<file path="src/rtl/store_unit.sv">
// -----------------------------------------------------------------------------
// store_unit
//
// Write-side memory unit of the single-issue RISC-V core. Decodes SB/SH/SW,
// forms the effective address rs1_val + imm, builds the word-aligned address,
// lane-replicated write data and byte enables, and drives a single write to
// data memory. The PC is held through stall_pc while the write is in flight,
// and the wait for mem_ready is bounded by WAIT_LIMIT cycles.
//
// Parameters:
//   WAIT_LIMIT        maximum WRITE cycles spent waiting for mem_ready
//
// Configuration macro:
//   STORE_MISALIGN_TRAP_EN  when defined, SH with ea[0]=1 and SW with
//                           ea[1:0]!=0 are rejected and reported through a
//                           one-cycle store_misaligned pulse; when undefined,
//                           such stores align down and store_misaligned is 0.
//
// Ports:
//   i_clk, i_rst        clock, synchronous active-high reset
//   rs1_val, rs2_val    base address operand, store data operand
//   imm                 sign-extended S-type offset
//   store_control       00 NOP, 01 SB, 10 SH, 11 SW
//   mem_ready           memory accepts the write this cycle
//   stall_pc            hold PC / current instruction
//   ignore_curr_inst    registered copy of stall_pc
//   mem_rw_mode         0 = write, 1 = read (idle)
//   mem_wr_en           write strobe
//   mem_addr            word address (bits [1:0] = 0)
//   mem_wr_data         write data
//   mem_byte_en         byte lane enables
//   store_misaligned    pulse: misaligned store rejected
//   store_timeout       pulse: store aborted after WAIT_LIMIT cycles
//
// Memory handshake: while in WRITE, mem_wr_en is high and address, data and
// byte enables are held stable. The write commits at the rising edge that ends
// a cycle in which mem_ready is high; mem_ready is ignored outside WRITE.
// -----------------------------------------------------------------------------
module store_unit #(
  parameter int WAIT_LIMIT = 8
) (
  input  logic        i_clk,
  input  logic        i_rst,
  input  logic [31:0] rs1_val,
  input  logic [31:0] rs2_val,
  input  logic [31:0] imm,
  input  logic [1:0]  store_control,
  input  logic        mem_ready,
  output logic        stall_pc,
  output logic        ignore_curr_inst,
  output logic        mem_rw_mode,
  output logic        mem_wr_en,
  output logic [31:0] mem_addr,
  output logic [31:0] mem_wr_data,
  output logic [3:0]  mem_byte_en,
  output logic        store_misaligned,
  output logic        store_timeout
);

  localparam logic [1:0] ST_NOP = 2'b00;
  localparam logic [1:0] SB     = 2'b01;
  localparam logic [1:0] SH     = 2'b10;
  localparam logic [1:0] SW     = 2'b11;

  localparam int CW = (WAIT_LIMIT > 1) ? $clog2(WAIT_LIMIT) : 1;
  localparam logic [CW-1:0] LAST_WAIT = CW'(WAIT_LIMIT - 1);

  typedef enum logic {
    S_IDLE  = 1'b0,
    S_WRITE = 1'b1
  } state_t;

  state_t          state;
  logic [CW-1:0]   wait_cnt;
  logic [31:0]     addr_q;
  logic [31:0]     data_q;
  logic [3:0]      be_q;

  logic [31:0]     ea;
  logic [1:0]      off;
  logic [31:0]     lane_addr;
  logic [31:0]     lane_data;
  logic [3:0]      lane_be;
  logic            start_store;
  logic            reject;
  logic            accept;

  // Effective address and lane formatting for the instruction in decode.
  always_comb begin
    ea        = rs1_val + imm;
    off       = ea[1:0];
    lane_addr = {ea[31:2], 2'b00};
    lane_data = 32'h0;
    lane_be   = 4'b0000;
    case (store_control)
      SB: begin
        lane_data = {4{rs2_val[7:0]}};
        lane_be   = 4'b0001 << off;
      end
      SH: begin
        lane_data = {2{rs2_val[15:0]}};
        // Half-word lane picked by off[1]; off[0] is dropped (aligns down).
        lane_be   = 4'b0011 << {off[1], 1'b0};
      end
      SW: begin
        lane_data = rs2_val;
        lane_be   = 4'b1111;
      end
      default: begin
        lane_data = 32'h0;
        lane_be   = 4'b0000;
      end
    endcase
  end

`ifdef STORE_MISALIGN_TRAP_EN
  assign reject = ((store_control == SH) && off[0]) ||
                  ((store_control == SW) && (off != 2'b00));
`else
  assign reject = 1'b0;
`endif

  // A store seen while ignore_curr_inst is high is the held copy of the
  // instruction that was just executed, so it never starts a new write.
  assign start_store = (state == S_IDLE) && (store_control != ST_NOP) &&
                       !ignore_curr_inst;
  assign accept      = start_store && !reject;

  assign stall_pc    = !i_rst && (accept || (state == S_WRITE));

  // Memory-side outputs are decoded from state and driven from registers;
  // everything is zero while idle.
  assign mem_wr_en   = (state == S_WRITE);
  assign mem_rw_mode = (state != S_WRITE);
  assign mem_addr    = (state == S_WRITE) ? addr_q : 32'h0;
  assign mem_wr_data = (state == S_WRITE) ? data_q : 32'h0;
  assign mem_byte_en = (state == S_WRITE) ? be_q   : 4'b0000;

  always_ff @(posedge i_clk) begin
    if (i_rst) begin
      state            <= S_IDLE;
      wait_cnt         <= '0;
      ignore_curr_inst <= 1'b0;
      store_timeout    <= 1'b0;
      addr_q           <= 32'h0;
      data_q           <= 32'h0;
      be_q             <= 4'b0000;
    end else begin
      ignore_curr_inst <= stall_pc;
      store_timeout    <= 1'b0;
      case (state)
        S_IDLE: begin
          if (accept) begin
            state    <= S_WRITE;
            wait_cnt <= '0;
            addr_q   <= lane_addr;
            data_q   <= lane_data;
            be_q     <= lane_be;
          end
        end
        S_WRITE: begin
          if (mem_ready) begin
            state    <= S_IDLE;
            wait_cnt <= '0;
          end else if (wait_cnt == LAST_WAIT) begin
            // Last permitted wait cycle expired: abort without writing.
            state         <= S_IDLE;
            wait_cnt      <= '0;
            store_timeout <= 1'b1;
          end else begin
            wait_cnt <= wait_cnt + CW'(1);
          end
        end
        default: begin
          state    <= S_IDLE;
          wait_cnt <= '0;
        end
      endcase
    end
  end

`ifdef STORE_MISALIGN_TRAP_EN
  always_ff @(posedge i_clk) begin
    if (i_rst) begin
      store_misaligned <= 1'b0;
    end else begin
      store_misaligned <= start_store && reject;
    end
  end
`else
  assign store_misaligned = 1'b0;
`endif

endmodule

</file>
<file path="config.mk">
export PLATFORM = asap7
export DESIGN_NAME = store_unit
export DESIGN_NICKNAME = d
export VERILOG_FILES = /design/src/rtl/store_unit.sv
export SDC_FILE = /design/constraint.sdc
export NUM_CORES = 1
export LEC_CHECK = 0
export BUFFER_PORTS_ARGS = -buffer_cell BUFx2_ASAP7_75t_R
export CAP_MARGIN = 15
export CORE_ASPECT_RATIO = 0.6
export CORE_MARGIN = 1.2
export CORE_UTILIZATION = 50
export CORNER = BC
export CTS_BUF_LIST = BUFx16f_ASAP7_75t_R
export DETAILED_ROUTE_END_ITERATION = 7
export PLACE_DENSITY = 0.79
export SETUP_SLACK_MARGIN = 15.0
export SYNTH_ARGS = -nofsm -noshare
export SYNTH_HDL_FRONTEND = slang
export SYNTH_SLANG_ARGS = --single-unit
</file>
<file path="constraint.sdc">
# times in ps, capacitances in fF
create_clock -name i_clk -period 210 [get_ports i_clk]
set_input_delay 21 -clock i_clk [delete_from_list [all_inputs] [get_ports i_clk]]
set_output_delay 21 -clock i_clk [all_outputs]
set_load 1 [all_outputs]
</file>
==> flow_metrics.tcl, run 1 <==
set metrics [dict create \
    status "finished, final reports clean" \
    instances_no_fill 1045 \
    floorplan.io_pins 175 \
    finalHoldWorstSlack_ps 5.97 \
    route.detailed.wl_per_inst_um 2.23 \
    ys_seq_elements 72 \
    seq_area_frac_synth 0.236 \
    final_core_util 0.670 \
    globalRouteTotalUtil 0.109 \
    first_global_vias 7158 \
    ys_dominant_reg_cell "DFFHQNx1_ASAP7_75t_R" \
    timing.setup.critical_path_class "flip-flop to flip-flop" \
    synth_cells 727 \
    placed_cells_incl_taps 1019 \
    max-clock-path-buffers 2 \
    count_of_yosys_warnings_during_synthesis 1 \
    num_rows 37 \
    fraction_of_layout_instances_using_a_drive_strength_above_1 0.536 \
    synth.cells.most_frequent "AND2x2_ASAP7_75t_R (74), DFFHQNx1_ASAP7_75t_R (72), AO21x1_ASAP7_75t_R (71), NOR2x1_ASAP7_75t_R (71), NAND2x1_ASAP7_75t_R (52)" \
    summed_instance_area_of_the_synthesized_netlist_um2 89.1 \
    regToRegStartpoint "mem_wr_en" \
    cts-htree-levels 3 \
    route.final.wire_length_mm 2.33 \
    synthDominantCellAreaShare 0.236 \
    synth_top_area_cell "DFFHQNx1_ASAP7_75t_R" \
    detail_route.first_pass.iterations 4 \
    cts_inserted_buffers 9 \
    async_reset_ff_frac 0 \
    hold_violations 0 \
    finalSetupViolations 0 \
    cts_root_buf "BUFx16f_ASAP7_75t_R" \
    max_fanout_on_critical_path 31 \
    post_synth_num_cell_types 38 \
    setup.worst_path.end_class "flip-flop" \
    grt_overflow 0 \
    maxSlewHeadroom 0.760 \
    start_kind "flip-flop" \
    finalCriticalPeriod_ps 198 \
    floorplan.die_area_um2 250 \
    final.setup_skew_ps 2.33 \
    grt_setup_unrepaired "true" \
    final_layout_net_count 1068 \
    clk_pin_slew_ps 9 \
    min_period_over_period 0.943 \
    maxCapViolations 0 \
    hold_path_end "wait_cnt[1]" \
    worst_hold_path.num_cells 3 \
    critical_path.reg2reg.endpoint "data_q[28]" \
    fillers 967 \
    maxSlewViolCount 0 \
    hold_path.class "input pin to flip-flop" \
    timing.reg2reg.worst_path_depth 7 \
    fmaxAchievable_ghz 5.05 \
    count_of_vias_placed_by_the_detailed_router 8001 \
    worst_slew_pin_slew_ps 76.8 \
    pwr_density_cell_mw_per_mm2 20400 \
    drt_drc_violations_left 0 \
    cp_data_required_time_ps 238 \
    regToRegSetupSlack_ps 12 \
    antenna_violating_nets_post_route 0 \
    drt_iter0_markers 224 \
    n_antenna_cell 0 \
    post_synth.cell_area_avg_um2 0.123 \
    placeableCoreArea_um2 172 \
    vdd_drop_max_mv 8.50 \
    cts.sink_count 72 \
    placement.io_buffers 171 \
    viasPerCell 7.66 \
    syn_to_final_growth_pct 29.0 \
    grt_first_pass_wirelength_mm 3.58 \
    tritoncts "built" \
    floorplan.initialDensity 0.520 \
    fp.dieW_um 19.6 \
    grt_start_max_net_pins 46 \
    ctsHoldBuffers 0 \
    arrival_time_worst_endpoint_ps 226 \
    power.leakage_uw 0.0768 \
    critPathLaunch "mem_wr_en" \
    post_synth_main_area_contributors "DFFHQNx1_ASAP7_75t_R (24%), AND2x2_ASAP7_75t_R (7.3%), XOR2x2_ASAP7_75t_R (7.2%)" \
    yosysMostFrequentCell "AND2x2_ASAP7_75t_R" \
    min_from "mem_ready" \
    place_congestion 0.588 \
    post-dp-hpwl_mm 1.84 \
    floorplan.die.height_um 12.7 \
    clk_latency_ps 37 \
]
state kept, by name (all words and copies together) (netlist names):
name / flops
addr_q: 30
ignore_curr_inst: 1
data_q: 32
mem_wr_en: 1
wait_cnt: 3
be_q: 4
store_timeout: 1
cell type report:
cell class | count | area [µm²] | area share
inverter | 35 | 1.53 | 0.0133
multi-input combinational | 579 | 63.9 | 0.556
clock buffer | 12 | 3.85 | 0.0335
timing repair buffer | 266 | 22.0 | 0.192
sequential | 72 | 21.0 | 0.183
clock inverter | 4 | 0.321 | 0.00279
tap | 74 | 2.16 | 0.0188
tie | 3 | 0.131 | 0.00114
repair_timing:
action                     4_1_cts  5_1_grt
pin swaps                        1        6
setup endpoints to repair       33       28
setup buffers                    4        3
gates cloned                     1        2
resized for setup                8       10
placed cells by master (no fill, tap or decap), drive strengths merged, types with 8 or more instances in the layout:
| cell type | synthesis | routed |
|---|---|---|
| BUF | 40 | 278 |
| AND2 | 74 | 74 |
| DFFHQN | 72 | 72 |
| NOR2 | 71 | 71 |
| AO21 | 71 | 71 |
| NAND2 | 52 | 52 |
| OA211 | 49 | 49 |
| XOR2 | 40 | 40 |
| INV | 35 | 39 |
| AND3 | 36 | 36 |
| MAJ | 23 | 23 |
| AO221 | 23 | 23 |
| AND4 | 20 | 20 |
| AOI21 | 19 | 19 |
| OA21 | 13 | 13 |
| AOI211 | 12 | 12 |
| XNOR2 | 12 | 12 |
| OR3 | 11 | 11 |
| OR2 | 9 | 9 |
| OAI21 | 8 | 8 |
power by group:
| group | internal [µW] | leakage, µW | switching (µW) |
|---|---|---|---|
| Clock | 527 | 0.00414 | 256 |
| Combinational | 460 | 0.0611 | 406 |
| Sequential | 632 | 0.0116 | 61.8 |
| Total | 1620 | 0.0768 | 724 |
routing by layer:
layer	GRT usage	routed length (µm)	vias to the layer above
M7	0	0	-
M2	0.290	997	4247
M4	0.0357	306	115
M6	0	0	0
M5	0.0266	93	0
M3	0.183	937	574
M1	-	-	3065
cell families after synthesis:
kind of cell	after synthesis	synth area share
flops	72	0.236
fa+ha+maj	24	0.0362
other cells	1	0.000491
xor+xnor	52	0.0936
buf+inv	75	0.0499
compound gates	216	0.292
simple gates	287	0.293
critical path: stages, from the launching register on:
cell                  delay (ps)
DFFHQNx2_ASAP7_75t_R          47
AND2x4_ASAP7_75t_R            17
OAI21x1_ASAP7_75t_R           10
BUFx3_ASAP7_75t_R             18
BUFx6f_ASAP7_75t_R            20
BUFx4_ASAP7_75t_R             37
NAND2x1_ASAP7_75t_R            9
OA211x2_ASAP7_75t_R           20
through the flow:
step	worst slack [ps]	area (µm²)	TNS [ps]	total power, µW
after detailed placement	-28.6	109	-323	1540
after CTS	15.0	114	0	2330
final	11.9	115	0	2340
after global routing	7.22	115	0	2400
after floorplan	-19.1	89.6	-51.2	1310
after global placement	-26.2	109	-289	1530
worst max-delay path by stage:
stage / endpoint / slack (ps) / cells past startpoint
2_1_floorplan: addr_q[24] / -19 / 9
3_3_place_gp: addr_q[24] / -26 / 11
3_5_place_dp: addr_q[24] / -29 / 11
4_1_cts: mem_wr_data[20] / 15 / 4
5_1_grt: addr_q[24] / 7 / 11
6_report: data_q[28] / 12 / 7
Note: power is estimated with default switching activity, not from simulation.
==> run 2, diff against run 1 <==
--- a/config.mk
+++ b/config.mk
@@ -7,7 +7,7 @@
 export LEC_CHECK = 0
 export BUFFER_PORTS_ARGS = -buffer_cell BUFx2_ASAP7_75t_R
 export CAP_MARGIN = 15
-export CORE_ASPECT_RATIO = 0.6
+export CORE_ASPECT_RATIO = 1.5
 export CORE_MARGIN = 1.2
 export CORE_UTILIZATION = 50
 export CORNER = BC
==> flow_metrics.tcl, run 2 (same netlist as run 1, synthesis figures left out) <==
set metrics [dict create \
    status "finished, final reports clean" \
    fin_setup_tns_ps 0 \
    final_layout_net_count 1064 \
    maxCapViolations 0 \
    floorplan.io_pins 175 \
    largest_register "data_q" \
    n_antenna_cell 0 \
    max_fanout_on_critical_path 37 \
    finalSetupViolations 0 \
    start_kind "flip-flop" \
    maxSlewViolCount 0 \
    fmaxAchievable_ghz 5.13 \
    place_congestion 0.552 \
    cts_inserted_buffers 9 \
    cts-htree-levels 3 \
    power.leakage_uw 0.0759 \
    globalRouteTotalUtil 0.102 \
    vdd_drop_max_mv 14.4 \
    final.setup_skew_ps 3.78 \
    finalHoldWorstSlack_ps 5.01 \
    critical_path.reg2reg.endpoint "addr_q[4]" \
    share_clk_of_total_power 0.305 \
    timing.reg2reg.worst_path_depth 7 \
    count_of_vias_placed_by_the_detailed_router 7504 \
    fp.dieW_um 13.3 \
    fraction_of_layout_instances_using_a_drive_strength_above_1 0.543 \
    viasPerCell 6.90 \
    hold_violations 0 \
    regToRegSetupSlack_ps 20 \
    placement.io_buffers 171 \
    finalCriticalPeriod_ps 195 \
    cp_data_required_time_ps 189 \
    p_comb_frac 0.382 \
    first_global_vias 7338 \
    power.share.sequential 0.312 \
    route.final.wire_length_mm 2.14 \
    cts.sink_count 72 \
    worst_hold_path.num_cells 3 \
    grt_start_max_net_pins 76 \
    tritoncts "built" \
    floorplan.die_area_um2 249 \
    reg_top3 "data_q: 32 flops, addr_q: 30 flops, be_q: 4 flops" \
    arrival_time_worst_endpoint_ps 174 \
    antenna_violating_nets_post_route 0 \
    largest_reg_flops 32 \
    power.share.switching 0.315 \
    post-dp-hpwl_mm 1.79 \
    floorplan.die.height_um 18.8 \
    final_common_cell "BUFx2_ASAP7_75t_R" \
    route.detailed.wl_per_inst_um 1.96 \
    drt_iter0_markers 148 \
    placeableCoreArea_um2 176 \
    pwr_density_cell_mw_per_mm2 19300 \
    cts_root_buf "BUFx16f_ASAP7_75t_R" \
    hold_path_end "store_timeout" \
    layout.cells.most_common_list "BUFx2_ASAP7_75t_R (169), BUFx3_ASAP7_75t_R (80), AND2x2_ASAP7_75t_R (72)" \
    worst_slew_pin_slew_ps 84.9 \
    min_period_over_period 0.928 \
    hold_path.class "input pin to flip-flop" \
    net_switching_power_of_the_design_uw 703 \
    timing.setup.critical_path_class "flip-flop to primary output" \
    floorplan.initialDensity 0.507 \
    setup.worst_path.end_class "primary output" \
    cell_internal_pwr_uw 1530 \
    maxSlewHeadroom 0.735 \
    critPathLaunch "mem_wr_en" \
    detail_route.first_pass.iterations 4 \
    num_rows 60 \
    grt_setup_unrepaired "true" \
    clk_latency_ps 38 \
    syn_to_final_growth_pct 29.8 \
    clk_pin_slew_ps 11 \
    grt_overflow 0 \
    max-clock-path-buffers 2 \
    grt_first_pass_wirelength_mm 3.37 \
    regToRegStartpoint "mem_wr_en" \
    min_from "mem_ready" \
    drt_drc_violations_left 0 \
]
run 2: cell types whose count changed in the layout (fill, tap and decap cells not counted), sizes merged:
cell and change:
INV +2, BUF -6
run 2: cell type report:
class                           count  area (µm²)
Multi-Input combinational cell    579        64.4
Fill cell                         983        60.2
Timing Repair Buffer              262        21.5
Sequential cell                    72        21.0
Tap cell                          120        3.50
Clock buffer                       10        3.21
Inverter                           35        1.53
Clock inverter                      6       0.394
Tie cell                            3       0.131
run 2: power by group through the flow:
stage | Combinational [µW] | Sequential (µW) | Clock (µW)
finish | 854 | 697 | 682
global route | 891 | 702 | 703
CTS | 837 | 695 | 685
detailed placement | 830 | 705 | 0
global placement | 824 | 705 | 0
floorplan | 613 | 698 | 0
run 2: per-layer routing:
| layer | global-route usage | vias to the layer above | routed length [µm] |
|---|---|---|---|
| M1 | - | 3057 | - |
| M2 | 0.195 | 3947 | 701 |
| M3 | 0.241 | 402 | 1170 |
| M4 | 0.0219 | 98 | 159 |
| M5 | 0.0336 | 0 | 104 |
| M6 | 0 | 0 | 0 |
| M7 | 0 | - | 0 |
run 2: worst max-delay path, stage by stage (launching register included):
cell	delay [ps]
DFFHQNx2_ASAP7_75t_R	48
BUFx3_ASAP7_75t_R	17
BUFx8_ASAP7_75t_R	26
NOR2x1_ASAP7_75t_R	15
BUFx2_ASAP7_75t_R	17
run 2: through the flow:
step	power, µW	util	instances	setup WS, ps	cell area, µm²
3_3_place_gp	1530	0.628	1066	-21.7	110
6_report	2230	0.658	1087	15.1	116
3_5_place_dp	1540	0.628	1066	-24.1	110
5_1_grt	2300	0.658	1087	11.8	116
4_1_cts	2220	0.651	1083	10.6	114
2_1_floorplan	1310	-	729	-19.1	89.6
run 2: how the worst max path moves through the flow:
stage / end / slack [ps] / cells past startpoint
6_report: mem_wr_data[15] / 15 / 4
5_1_grt: mem_byte_en[2] / 12 / 3
4_1_cts: addr_q[5] / 11 / 7
3_5_place_dp: addr_q[24] / -24 / 11
3_3_place_gp: addr_q[24] / -22 / 11
2_1_floorplan: addr_q[24] / -19 / 9
run 2: repair_timing:
item	CTS	global route
hold buffers	0	0
pin swaps	0	2
endpoints found under the hold margin	0	0
setup endpoints to repair	33	45
setup buffers	1	3
cloned	0	1
resized for setup	5	18
==> run 3, diff against run 2 <==
--- a/config.mk
+++ b/config.mk
@@ -9,11 +9,11 @@
 export CAP_MARGIN = 15
 export CORE_ASPECT_RATIO = 1.5
 export CORE_MARGIN = 1.2
-export CORE_UTILIZATION = 50
+export CORE_UTILIZATION = 55
 export CORNER = BC
 export CTS_BUF_LIST = BUFx16f_ASAP7_75t_R
 export DETAILED_ROUTE_END_ITERATION = 7
-export PLACE_DENSITY = 0.79
+export PLACE_DENSITY = 0.83
 export SETUP_SLACK_MARGIN = 15.0
 export SYNTH_ARGS = -nofsm -noshare
 export SYNTH_HDL_FRONTEND = slang
==> constraint.sdc (replaced) <==
# times in ps, capacitances in fF
create_clock -name i_clk -period 206 [get_ports i_clk]
set_input_delay 20.6 -clock i_clk [delete_from_list [all_inputs] [get_ports i_clk]]
set_output_delay 20.6 -clock i_clk [all_outputs]
set_load 1 [all_outputs]
==> flow_metrics.tcl, run 3 (same netlist as run 1, synthesis figures left out) <==
set metrics [dict create \
    pwr_density_cell_mw_per_mm2 19500 \
    p_comb_frac 0.397 \
    floorplan.die_area_um2 230 \
    max_fanout_on_critical_path 3 \
    maxSlewHeadroom 0.816 \
    cts_inserted_buffers 9 \
    min_period_over_period 0.928 \
    globalRouteTotalUtil 0.112 \
    n_antenna_cell 0 \
    fillers 853 \
    route.final.wire_length_mm 2.19 \
    drt_drc_violations_left 0 \
    power.total_uw 2300 \
    power.share.switching 0.309 \
    arrival_time_worst_endpoint_ps 171 \
    cp_data_required_time_ps 185 \
    timing.critical_path.max_delay_family "flip-flops" \
    power.leakage_uw 0.0782 \
    timing.reg2reg.worst_path_depth 7 \
    setup_ws_ps 14.8 \
    place_congestion 0.547 \
    slowest_delay_ps 48 \
    finalHoldWorstSlack_ps 4.84 \
    fmaxAchievable_ghz 5.23 \
    pre_cts_slack_ps -28.7 \
    detail_route.first_pass.iterations 4 \
    final_layout_net_count 1087 \
    finalSetupViolations 0 \
    first_global_vias 7516 \
    hold_violations 0 \
    critical_path.reg2reg.endpoint "addr_q[18]" \
    vdd_drop_max_mv 14.4 \
    fp.dieW_um 12.8 \
    cts_root_buf "BUFx16f_ASAP7_75t_R" \
    floorplan.initialDensity 0.561 \
    multi_input_comb_area_um2 63.9 \
    finalCriticalPeriod_ps 191 \
    worst_hold_path.num_cells 3 \
    antenna_violating_nets_post_route 0 \
    setup.worst_path.end_class "primary output" \
    hold_path.class "input pin to flip-flop" \
    floorplan.io_pins 175 \
    timing.setup.critical_path_class "flip-flop to primary output" \
    worst_slew_pin_slew_ps 59.0 \
    net_switching_power_of_the_design_uw 712 \
    grt_start_max_net_pins 39 \
    area.sequential_um2 21.0 \
    floorplan.die.height_um 18.0 \
    dpl-instance-area_um2 112 \
    count_of_vias_placed_by_the_detailed_router 7639 \
    grt_first_pass_wirelength_mm 3.42 \
    critPathLaunch "mem_wr_en" \
    layout.cells.most_common_list "BUFx2_ASAP7_75t_R (168), BUFx3_ASAP7_75t_R (99), AND2x2_ASAP7_75t_R (72)" \
    cts-htree-levels 3 \
    path_cells "AND2x4 -> OAI21x1 -> BUFx10 -> NAND2x2 -> AND2x2 -> BUFx3" \
    final_common_cell "BUFx2_ASAP7_75t_R" \
    reg_top3 "data_q: 32 flops, addr_q: 30 flops, be_q: 4 flops" \
    status "finished, final reports clean" \
    largest_register "data_q" \
    largest_reg_flops 32 \
    regToRegStartpoint "mem_wr_en" \
    postLayoutCellArea_um2 118 \
    grt_setup_unrepaired "true" \
    final_core_util 0.742 \
    cts.sink_count 72 \
    drt_iter0_markers 109 \
    syn_to_final_growth_pct 32.2 \
    clk_latency_ps 38 \
    tritoncts "built" \
    share_clk_of_total_power 0.296 \
    min_from "mem_ready" \
    max-clock-path-buffers 2 \
    maxSlewViolCount 0 \
    final.setup_skew_ps 3.18 \
    num_rows 57 \
    critical_path.n_buffers_inverters 2 \
    power.share.sequential 0.307 \
    route.detailed.wl_per_inst_um 1.98 \
    placeableCoreArea_um2 159 \
    clk_pin_slew_ps 9 \
    maxCapViolations 0 \
    ctsHoldBuffers 0 \
    post-dp-hpwl_mm 1.79 \
    cpMaxStageDelayCell "DFFHQNx2_ASAP7_75t_R" \
    viasPerCell 6.93 \
    regToRegSetupSlack_ps 17 \
    hold_path_end "store_timeout" \
    fraction_of_layout_instances_using_a_drive_strength_above_1 0.546 \
    grt_overflow 0 \
    start_kind "flip-flop" \
    placement.io_buffers 171 \
    cell_internal_pwr_uw 1590 \
]
-- run 3: worst max path at each step --
stage                      end  slack, ps  cells past startpoint
detailed placement  addr_q[24]        -29                     11
global placement    addr_q[24]        -25                     11
finish                stall_pc         15                      6
CTS                   stall_pc         13                      6
global route          stall_pc         10                      6
floorplan           addr_q[24]        -23                      9
-- run 3: routing by layer --
layer | routed length, µm | global-route usage
M2 | 675 | 0.204
M6 | 0 | 0
M3 | 1240 | 0.272
M7 | 0 | 0
M4 | 175 | 0.0231
M5 | 93 | 0.0355
-- run 3: metrics by stage --
stage | instances | setup TNS (ps)
global placement | 1079 | -310
floorplan | 729 | -65.6
global route | 1103 | 0
finish | 1103 | 0
detailed placement | 1079 | -365
CTS | 1099 | 0
-- run 3: area by class of cell --
type / instances / share of cell area
inverters: 35 / 0.0130
well taps: 114 / 0.0282
clock buffers: 10 / 0.0272
repair buffers: 285 / 0.207
flip-flops and latches: 72 / 0.178
tie cells: 3 / 0.00111
multi-input cells: 579 / 0.543
clock inverters: 5 / 0.00235
-- run 3: power by group through the flow --
| stage | clock, µW | combinational [µW] | sequential, µW |
|---|---|---|---|
| 2_1_floorplan | 0 | 625 | 712 |
| 3_3_place_gp | 0 | 853 | 718 |
| 3_5_place_dp | 0 | 861 | 718 |
| 4_1_cts | 681 | 880 | 708 |
| 5_1_grt | 697 | 949 | 712 |
| 6_report | 681 | 914 | 708 |
-- run 3: what timing repair did --
item	4_1_cts	5_1_grt
resized for setup	10	20
setup endpoints to repair	54	38
pin swaps	1	1
setup buffers	3	1
gates cloned	2	3
-- run 3: tightest hold or removal path: cells and delay by family --
kind          cells  cell delay (ps)
buf+inv           2               18
simple gates      1               15
